## src/rtl/instr_encoder.sv

```systemverilog
// RV32I micro-op encoder: turns descriptors into instruction words and streams
// them through a small FIFO into imem at consecutive word addresses.
module instr_encoder #(
  parameter int DEPTH     = 4,
  parameter int ADDR_W    = 10,
  parameter int BASE_ADDR = 0
) (
  input  logic              clk,
  input  logic              rst,
  input  logic              in_valid,
  output logic              in_ready,
  input  logic [2:0]        in_cls,
  input  logic [2:0]        in_funct3,
  input  logic              in_alt,
  input  logic [4:0]        in_rd,
  input  logic [4:0]        in_rs1,
  input  logic [4:0]        in_rs2,
  input  logic [12:0]       in_imm,
  output logic              mem_valid,
  input  logic              mem_ready,
  output logic [ADDR_W-1:0] mem_addr,
  output logic [31:0]       mem_wdata,
  output logic [ADDR_W:0]   count,
  output logic              err,
  input  logic              err_clr
);

  localparam int PW = (DEPTH > 1) ? $clog2(DEPTH) : 1;
  localparam logic [PW:0]       FULL_OCC = (PW+1)'(DEPTH);
  localparam logic [ADDR_W-1:0] BASE     = ADDR_W'(BASE_ADDR);

  logic [31:0] word;
  logic        illegal;

  always_comb begin
    word    = '0;
    illegal = 1'b0;
    case (in_cls)
      3'd0: begin
        if (in_funct3 == 3'b001 || in_funct3 == 3'b101)
          word = {1'b0, in_alt, 5'b0, in_imm[4:0], in_rs1, in_funct3, in_rd, 7'b0010011};
        else
          word = {in_imm[11:0], in_rs1, in_funct3, in_rd, 7'b0010011};
      end
      3'd1: word = {1'b0, in_alt, 5'b0, in_rs2, in_rs1, in_funct3, in_rd, 7'b0110011};
      3'd2: word = {in_imm[11:5], in_rs2, in_rs1, 3'b010, in_imm[4:0], 7'b0100011};
      3'd3: word = {in_imm[11:0], in_rs1, 3'b010, in_rd, 7'b0000011};
      3'd4: begin
        word    = {in_imm[12], in_imm[10:5], in_rs2, in_rs1, in_funct3,
                   in_imm[4:1], in_imm[11], 7'b1100011};
        // funct3 010/011 are not branch conditions; targets must be halfword aligned
        illegal = (in_funct3[2:1] == 2'b01) || in_imm[0];
      end
      default: illegal = 1'b1;
    endcase
  end

  logic          accept, push, pop;
  logic [31:0]   fifo [DEPTH];
  logic [PW-1:0] wr_ptr, rd_ptr;
  logic [PW:0]   occ, occ_next;

  assign accept    = in_valid && in_ready;
  assign push      = accept && !illegal;
  assign mem_valid = (occ != '0);
  assign pop       = mem_valid && mem_ready;
  assign mem_wdata = mem_valid ? fifo[rd_ptr] : '0;

  always_comb begin
    occ_next = occ;
    case ({push, pop})
      2'b10:   occ_next = occ + 1'b1;
      2'b01:   occ_next = occ - 1'b1;
      default: occ_next = occ;
    endcase
  end

  always_ff @(posedge clk) begin
    if (push) fifo[wr_ptr] <= word;
  end

  // in_ready is registered from next occupancy, so a full FIFO never pushes
  // even when a pop happens in the same cycle.
  always_ff @(posedge clk or posedge rst) begin
    if (rst) begin
      wr_ptr   <= '0;
      rd_ptr   <= '0;
      occ      <= '0;
      in_ready <= 1'b0;
      mem_addr <= BASE;
      count    <= '0;
      err      <= 1'b0;
    end else begin
      occ      <= occ_next;
      in_ready <= (occ_next != FULL_OCC);
      if (push) wr_ptr <= wr_ptr + 1'b1;
      if (pop) begin
        rd_ptr   <= rd_ptr + 1'b1;
        mem_addr <= mem_addr + 1'b1;
        if (count != '1) count <= count + 1'b1;
      end
      if (accept && illegal) err <= 1'b1;
      else if (err_clr)      err <= 1'b0;
    end
  end

endmodule

```

## config.mk

```make
export PLATFORM = asap7
export DESIGN_NAME = instr_encoder
export DESIGN_NICKNAME = d
export VERILOG_FILES = /design/src/rtl/instr_encoder.sv
export SDC_FILE = /design/constraint.sdc
export NUM_CORES = 1
export LEC_CHECK = 0
export BUFFER_PORTS_ARGS = -buffer_cell BUFx2_ASAP7_75t_R
export CAP_MARGIN = 10
export CORE_ASPECT_RATIO = 0.7
export CORE_UTILIZATION = 41
export CORNER = BC
export DETAILED_ROUTE_END_ITERATION = 10
export HOLD_SLACK_MARGIN = 8.0
export MAX_ROUTING_LAYER = M5
export PLACE_DENSITY = 0.73
export SLEW_MARGIN = 20
export SYNTH_ARGS = -nofsm -noshare
export SYNTH_HDL_FRONTEND = slang
export SYNTH_SLANG_ARGS = --single-unit
```

## constraint.sdc

```tcl
# times in ps, capacitances in fF
create_clock -name clk -period 320 [get_ports clk]
set_clock_uncertainty 20 [all_clocks]
set_input_delay 16 -clock clk [delete_from_list [all_inputs] [get_ports clk]]
set_output_delay 16 -clock clk [all_outputs]
set_load 10 [all_outputs]
```

== Word level (Yosys, flattened, before mapping) ==
Memories as Yosys holds them, arrays and structs flattened.
Index checks and enable logic that the tools add are counted.
Word-level totals
  logic and storage cells: 46
  bits in registers: 30
  output and inout bits: 56
  memories kept: 1
  bits in writable memories: 128
  input port bits: 40
Memory list
  fifo: depth 4, bits a word 32, read ports 1, clocked after Yosys merged registers in 0, wr ports 1, line 59  | logic [31:0] fifo [DEPTH];
Cells by class
  reductions and logical operators: 12
  eq/ne operators: 11
  muxes and demuxes: 9
  add/sub/neg operators: 6
Operators with widths (count)
  32-bit case mux with 5 select lines: 1
  32-bit 2-to-1 mux: 2
  11-bit by 1-bit adder with 11-bit output, second input constant: 1
  11-bit != test, second input constant: 1
  10-bit by 1-bit adder with 10-bit output, second input constant: 1
  3-bit by 1-bit == test with 1-bit output, second input constant: 2
  3-bit by 2-bit == test with 1-bit output, second input constant: 2
  3-bit == test, second input constant: 2
  3-bit case mux with 2 select lines: 1
  2-bit by 1-bit adder with 2-bit output, second input constant: 2
  2-bit by 1-bit == test with 1-bit output, second input constant: 2
  1-bit logical AND: 4
  1-bit 2-to-1 mux: 4
  4-bit OR reduction: 1
  3-bit by 1-bit adder with 3-bit output, second input constant: 1
  3-bit logical NOT: 1
  3-bit != test, second input constant: 1
  3-bit nonzero test: 1
  3-bit by 1-bit subtractor with 3-bit output, second input constant: 1
  2-bit == test, second input constant: 1
  1-bit logical OR: 2
  1-bit case mux with 2 select lines: 1
  2-bit AND reduction: 1
  2-bit nonzero test: 1
  1-bit logical NOT: 1

== Logic depth before layout (Yosys ltp) ==
Gate-level depths: netlist of run 1.
  depth in word-level cells: 8
  depth in mapped cells: 9
  mapped depth without buffers: 6

== Worst setup path after synthesis of run 1 ==
Ideal clock, no wire load.
  path type: reg2reg
  start point: register in_ready
  end point: memory fifo[2][31]
  setup slack: 86.9 ps
  data required time: 284.9 ps
  cell stages (with the launch flop): 7
  data arrival time: 198.0 ps
  library setup time: 15.1 ps
  period minus slack after synthesis: 233.1 ps
  path buffers: 2
  cell sequence: DFFASRHQNx1 > INVx1 > NAND2x1 > AO211x2 > BUFx3 > BUFx2 > OA21x2
Between the ends
  longest elaborated chain between the ends: 4
RTL lines
  start, declared: line 11  | output logic in_ready,
  start signal, assigned: line 95  | in_ready <= (occ_next != FULL_OCC);
  1-bit logical AND: line 63  | assign accept = in_valid && in_ready;
  1-bit logical AND: line 64  | assign push = accept && !illegal;
  1-bit 2-to-1 mux: line 79  | if (push) fifo[wr_ptr] <= word;
  1-bit 2-to-1 mux (not written as such): line 79
  end, declared: line 59
Every way passes these cells.

== Worst setup path after layout of run 1 ==
  start point: register occ[1]
  end point: output mem_wdata[9]
Between the ends
  longest elaborated chain between the ends: 2
RTL lines
  start, declared: line 61  | logic [PW:0] occ, occ_next;
  start signal, assigned: line 94  | occ <= occ_next;
  3-bit nonzero test: line 65  | assign mem_valid = (occ != '0);
  32-bit 2-to-1 mux: line 67  | assign mem_wdata = mem_valid ? fifo[rd_ptr] : '0;
  end, declared: line 22  | output logic [31:0] mem_wdata,
Every way passes these cells.

==> results.py, run 1 <==
metrics = {
    "finish": {
        "nets": 1145,
        "diodes": 0,
        "instances_no_fill": 1216,
        "final_cell_area_um2": 134,
        "layout-drive-gt1-share_pct": 52.4,
        "nFillCells": 1237,
        "area_growth_pct": 24.0,
    },
    "place": {
        "dpl.cell_count": 1019,
        "place.gp.congestion": 0.588,
        "pre_cts_slack_ps": 73.6,
        "port_buffers": 93,
        "place_area_um2": 116,
        "hpwl_mm": 1.50,
    },
    "logic_synthesis": {
        "synth_top_flop_cell": "DFFHQNx1",
        "synth_top_area_share_pct": 31.3,
        "yosys-top-cells-count": "147 x NAND2x1, 120 x OA21x2, 116 x DFFHQNx1",
        "yosys_warnings": 1,
        "async_reset_ff_share_pct": 20.5,
        "synthCells": 840,
        "syn_avg_cell_area_um2": 0.129,
        "ys_top_cells_by_area": "DFFHQNx1 31%, NAND2x1 12%, OA21x2 11%",
        "ys_ff_latch": 146,
        "ys_seq_area_share_pct": 41.9,
        "syn_area_um2": 108,
        "yosys.area.top_type": "DFFHQNx1",
        "synthDistinctLibCells": 31,
        "yosysMostFrequentCell": "NAND2x1",
    },
    "cts": {
        "cts_buffer_depth": 2,
        "clk_pin_slew_ps": 12,
        "insertion_delay_ps": 61,
        "cts_setup_buffers": 0,
        "cts_made_buffers": 17,
        "cts.sinks": 146,
        "cts_max_level": 4,
        "cts_tree": "built",
        "ctsResizeCount": 0,
        "root_buffer": "BUFx4",
    },
    "routing": {
        "wl_m4_um": 236,
        "drtPass1Iterations": 4,
        "wl_m2_um": 995,
        "wl_per_cell_um": 1.92,
        "wl_mm": 2.34,
        "drc": 0,
        "via_per_inst": 6.80,
        "dr.first_iter.drc_count": 218,
        "ant_nets": 0,
        "wl_m3_mm": 1.03,
        "vias": 8269,
    },
    "global_routing": {
        "first_global_vias": 7710,
        "grt_pass1_wl_mm": 3.74,
        "grt_max_degree": 45,
        "overflow": 0,
        "grt_usage_pct": 11.2,
    },
    "timing": {
        "fmax_ghz": 3.27,
        "tightest_slew_ps": 176,
        "slew_headroom_pct": 45.0,
        "finalCriticalPeriod_ps": 306,
        "rsz0062_at_grt": "no",
        "fin_ws_ps": 13.8,
        "whs_ps": 11.4,
        "setup_viol": 0,
        "finalMaxSlewViolations": 0,
        "hold_viol_final": 0,
        "timing.setup.tns_ps": 0,
        "period_share_pct": 95.7,
    },
    "worst_setup_path": {
        "required_ps": 284,
        "rrSetupSlack_ps": 75,
        "setup.worst_path.end_class": "primary output",
        "path_max_fanout": 30,
        "reg2reg_depth": 5,
        "regToRegEndpoint": "mem_addr[9]",
        "crit_path_start_kind": "register",
        "rr_startpoint": "occ[1]",
        "worstSetupPathType": "register to primary output",
        "arrival_ps": 270,
    },
    "floorplanning": {
        "design.die.area_um2": 333,
        "row_count": 49,
        "io-pin-count": 96,
        "start_util_pct": 42.2,
        "core_area_um2": 256,
        "die_y_um": 15.6,
        "die_x_um": 21.4,
    },
    "outcome": {
        "outcome": "complete, no violations",
    },
    "power_and_ir_drop": {
        "peakVddDrop_uv": 8180,
        "p_leak_nw": 81.5,
        "power_density_mw_per_mm2": 37000,
    },
    "job": {
        "drv_cap": 0,
    },
    "hold_path": {
        "min_path_type": "input pin to asynchronous set/reset pin",
    },
}
how the worst max path moves through the flow:
| stage | startpoint | end | slack, ps | cells after the start |
|---|---|---|---|---|
| floorplan | in_ready | fifo[2][31] | 87 | 6 |
| global placement | in_cls[0] | fifo[2][11] | 77 | 7 |
| detailed placement | in_cls[0] | fifo[2][16] | 74 | 7 |
| CTS | occ[1] | mem_wdata[23] | 12 | 5 |
| global route | occ[1] | mem_wdata[23] | 5 | 5 |
| finish | occ[1] | mem_wdata[9] | 14 | 5 |
registers in the layout (all words and copies together), names as in the netlist:
signal    flops
occ           3
count        11
in_ready      1
mem_addr     10
wr_ptr        2
err           1
fifo        116
rd_ptr        2
repair_timing:
item                                    in CTS  in global routing
hold buffers                               164                  1
endpoints found under the setup margin       0                  0
hold endpoints to repair                   166                  1
layout by cell type, fill, tap and decap left out, types with 4 or more instances in the layout:
master,count
AOI21x1,12
NOR2x1,11
TIEHIx1,30
AO211x2,4
OAI21x1,4
XNOR2x2,20
DFFHQNx1,116
OR5x1,4
BUFx10,16
AO32x1,6
OA211x2,61
OR4x1,6
OR3x1,12
AND2x2,53
BUFx3,9
OA222x2,4
AND3x1,8
AO21x1,37
BUFx2,259
NAND2x1,147
DFFASRHQNx1,30
INVx3,7
BUFx6f,4
OA21x2,120
OR2x2,16
INVx1,103
final cells by class:
| cell class | count | area (um2) | area share [%] |
|---|---|---|---|
| tie cells | 32 | 1.40 | 1.05 |
| clock inverters | 9 | 0.948 | 0.708 |
| repair buffers | 271 | 20.2 | 15.1 |
| multi-input cells | 533 | 53.8 | 40.2 |
| clock buffers | 23 | 4.99 | 3.72 |
| well taps | 98 | 2.86 | 2.13 |
| inverters | 104 | 4.56 | 3.41 |
| flip-flops and latches | 146 | 45.2 | 33.8 |
power breakdown:
| part | internal [mW] | switching [mW] | total, mW | leakage (nW) |
|---|---|---|---|---|
| clock network | 0.454 | 0.292 | 0.746 | 5.33 |
| logic | 1.22 | 1.47 | 2.69 | 55.3 |
| registers | 1.28 | 0.243 | 1.53 | 20.9 |
per-layer routing:
layer  share of wire [%]  track usage (%)  vias up
M7                     0                -        -
M6                     0                -        0
M5                   3.3             2.41        0
M4                    10             2.50       81
M3                    44             15.5      498
M2                    43             21.7     4433
M1                     -                -     3257
through the flow:
step                power [mW]  util, %
floorplan                 3.78        -
global placement          4.12     45.3
detailed placement        4.13     45.3
CTS                       4.97     52.3
global route              5.11     52.4
finish                    4.96     52.4
worst max-delay path: stages (launching register included):
cell         delay (ps)
DFFASRHQNx1          59
AND3x1               35
INVx1                18
BUFx3                35
OA21x2               25
BUFx2                26
cell families after synthesis:
| kind of cell | after synthesis | synth area share, % |
|---|---|---|
| simple gates | 260 | 21.3 |
| compound gates | 250 | 25.1 |
| buf+inv | 159 | 8.25 |
| flops | 146 | 41.9 |
| xor+xnor | 23 | 3.42 |
| other cells | 2 | 0.0810 |
Note: power is estimated with default switching activity, not from simulation.
==> run 2, diff against run 1 <==
Settings changed: CELL_PAD_IN_SITES_DETAIL_PLACEMENT set to 1, CELL_PAD_IN_SITES_GLOBAL_PLACEMENT set to 2, HOLD_SLACK_MARGIN 8.0 to not set, PLACE_DENSITY 0.73 to 0.83.
==> results.py, run 2 (synthesis gave the netlist of run 1 again) <==
metrics = {
    "routing": {
        "wl_m2_mm": 1.16,
        "wl_m4_um": 176,
        "via_per_inst": 6.82,
        "wl_per_cell_um": 2.10,
        "vias": 8158,
        "drtPass1Iterations": 2,
        "drc": 0,
        "wl_mm": 2.51,
        "ant_nets": 0,
        "wl_m3_mm": 1.11,
        "dr.first_iter.drc_count": 165,
    },
    "worst_setup_path": {
        "path_max_fanout": 30,
        "rr_startpoint": "wr_ptr[0]",
        "setup.worst_path.end_class": "primary output",
        "regToRegEndpoint": "fifo[2][10]",
        "reg2reg_depth": 7,
        "arrival_ps": 269,
        "worstSetupPathType": "register to primary output",
        "crit_buf_inv": 3,
        "worst_path_largest_cell_delay_ps": 52,
        "cp_cell_sequence": "AND3x1, INVx1, BUFx4, OA21x2, BUFx2",
        "rrSetupSlack_ps": 72,
        "crit_path_start_kind": "register",
        "crit_slowest_cell": "DFFASRHQNx1",
        "crit_family": "buffers and inverters",
        "required_ps": 284,
    },
    "cts": {
        "cts_buffer_depth": 2,
        "insertion_delay_ps": 64,
        "cts_max_level": 4,
        "cts_tree": "built",
        "root_buffer": "BUFx4",
        "cts.sinks": 146,
        "clk_pin_slew_ps": 18,
        "cts_made_buffers": 17,
    },
    "place": {
        "port_buffers": 93,
        "pre_cts_slack_ps": 73.6,
        "dpl.cell_count": 1022,
        "hpwl_mm": 1.59,
        "place.gp.congestion": 0.567,
    },
    "finish": {
        "instances_no_fill": 1196,
        "final_cell_mix": "231 x BUFx2, 147 x NAND2x1, 120 x OA21x2",
        "diodes": 0,
        "layout-drive-gt1-share_pct": 51.5,
        "layout_commonest_cell": "BUFx2",
        "nFillCells": 1803,
        "largest_register_ffs": 116,
        "nets": 1125,
        "area_growth_pct": 23.4,
        "reg_top3": "fifo: 116 flops, count: 11 flops, mem_addr: 10 flops",
        "top_register": "fifo",
    },
    "floorplanning": {
        "io-pin-count": 96,
        "design.die.area_um2": 333,
        "die_y_um": 15.6,
        "start_util_pct": 42.2,
        "core_area_um2": 256,
        "row_count": 49,
        "die_x_um": 21.4,
    },
    "power_and_ir_drop": {
        "power_density_mw_per_mm2": 37900,
        "pwr-share-seq_pct": 30.2,
        "peakVddDrop_uv": 8360,
        "internal_power_mw": 3.02,
        "power_frac_comb_pct": 53.3,
        "p_leak_nw": 81.6,
        "clkPwrFrac_pct": 16.6,
        "switchingPower_mw": 2.04,
        "switching_share_pct": 40.2,
    },
    "timing": {
        "finalMaxSlewViolations": 0,
        "rsz0062_at_grt": "no",
        "tightest_slew_ps": 193,
        "slew_headroom_pct": 39.8,
        "hold_viol_final": 0,
        "timing.setup.tns_ps": 0,
        "fin_ws_ps": 14.7,
        "fmax_ghz": 3.28,
        "period_share_pct": 95.4,
        "finalCriticalPeriod_ps": 305,
        "setup_viol": 0,
    },
    "global_routing": {
        "grt_pass1_wl_mm": 3.96,
        "overflow": 0,
        "first_global_vias": 7651,
        "grt_max_degree": 46,
        "grt_usage_pct": 12.2,
    },
    "hold_path": {
        "holdPathStages": 6,
        "min_path_type": "input pin to register",
        "hp-start": "in_imm[3]",
        "min_to": "fifo[1][23]",
    },
    "job": {
        "drv_cap": 0,
    },
    "outcome": {
        "outcome": "complete, no violations",
    },
}
run 2: changes by cell type in the layout (fill, tap and decap cells not counted), moves of 2 or more:
cell and change:
BUFx2 -28, BUFx3 +7, INVx3 -4, INVx5 +3
BUFx24 +2, BUFx4f -2
run 2: repair_timing:
| item | in CTS | in global routing |
|---|---|---|
| endpoints found under the setup margin | 0 | 2 |
| hold buffers | 137 | 1 |
| setup buffers | 0 | 4 |
| hold endpoints to repair | 163 | 1 |
| gates resized for setup | 0 | 1 |
run 2: worst max path at each step:
| stage | startpoint | end | depth (start not counted) |
|---|---|---|---|
| 6_report | occ[2] | mem_wdata[13] | 5 |
| 5_1_grt | occ[2] | mem_wdata[13] | 5 |
| 4_1_cts | occ[1] | mem_wdata[13] | 5 |
| 3_5_place_dp | in_cls[0] | fifo[2][10] | 7 |
| 3_3_place_gp | in_cls[0] | fifo[0][8] | 7 |
| 2_1_floorplan | in_ready | fifo[2][31] | 6 |
run 2: tightest hold or removal path: stages:
cell	delay (ps)
BUFx2	11
BUFx2	15
AOI21x1	9
OA222x2	19
INVx1	11
OA21x2	19
run 2: cell type report:
cell class              instances  area, um2  share of cell area [%]
repair buffers                251       18.8                    14.1
inverters                     104       4.56                    3.42
clock inverters                10       1.12                   0.842
flip-flops and latches        146       45.2                    33.9
clock buffers                  22       5.55                    4.17
multi-input cells             533       53.8                    40.4
tie cells                      32       1.40                    1.05
well taps                      98       2.86                    2.14
run 2: per-layer routing:
layer / part of all wire, % / vias up / GRT usage, %
M1: - / 3217 / -
M2: 46 / 4518 / 24.2
M3: 44 / 346 / 16.8
M4: 7.0 / 77 / 2.47
M5: 2.7 / 0 / 2.37
M6: 0 / 0 / -
M7: 0 / - / -
run 2: stage by stage:
stage          area (um2)  util, %  power (mW)  hold slack [ps]
2_1_floorplan         109        -        3.78            -9.89
3_3_place_gp          116     45.4        4.13             2.88
3_5_place_dp          116     45.4        4.15             2.82
4_1_cts               133     51.9        5.06            0.375
5_1_grt               133     52.1        5.21            0.449
6_report              133     52.1        5.06             1.48
run 2: power by group through the flow:
stage	clock [mW]	combinational, mW	sequential (mW)
after floorplan	0	2.26	1.52
after global placement	0	2.59	1.55
after detailed placement	0	2.60	1.55
after CTS	0.844	2.69	1.53
after global routing	0.868	2.80	1.54
final	0.838	2.69	1.53
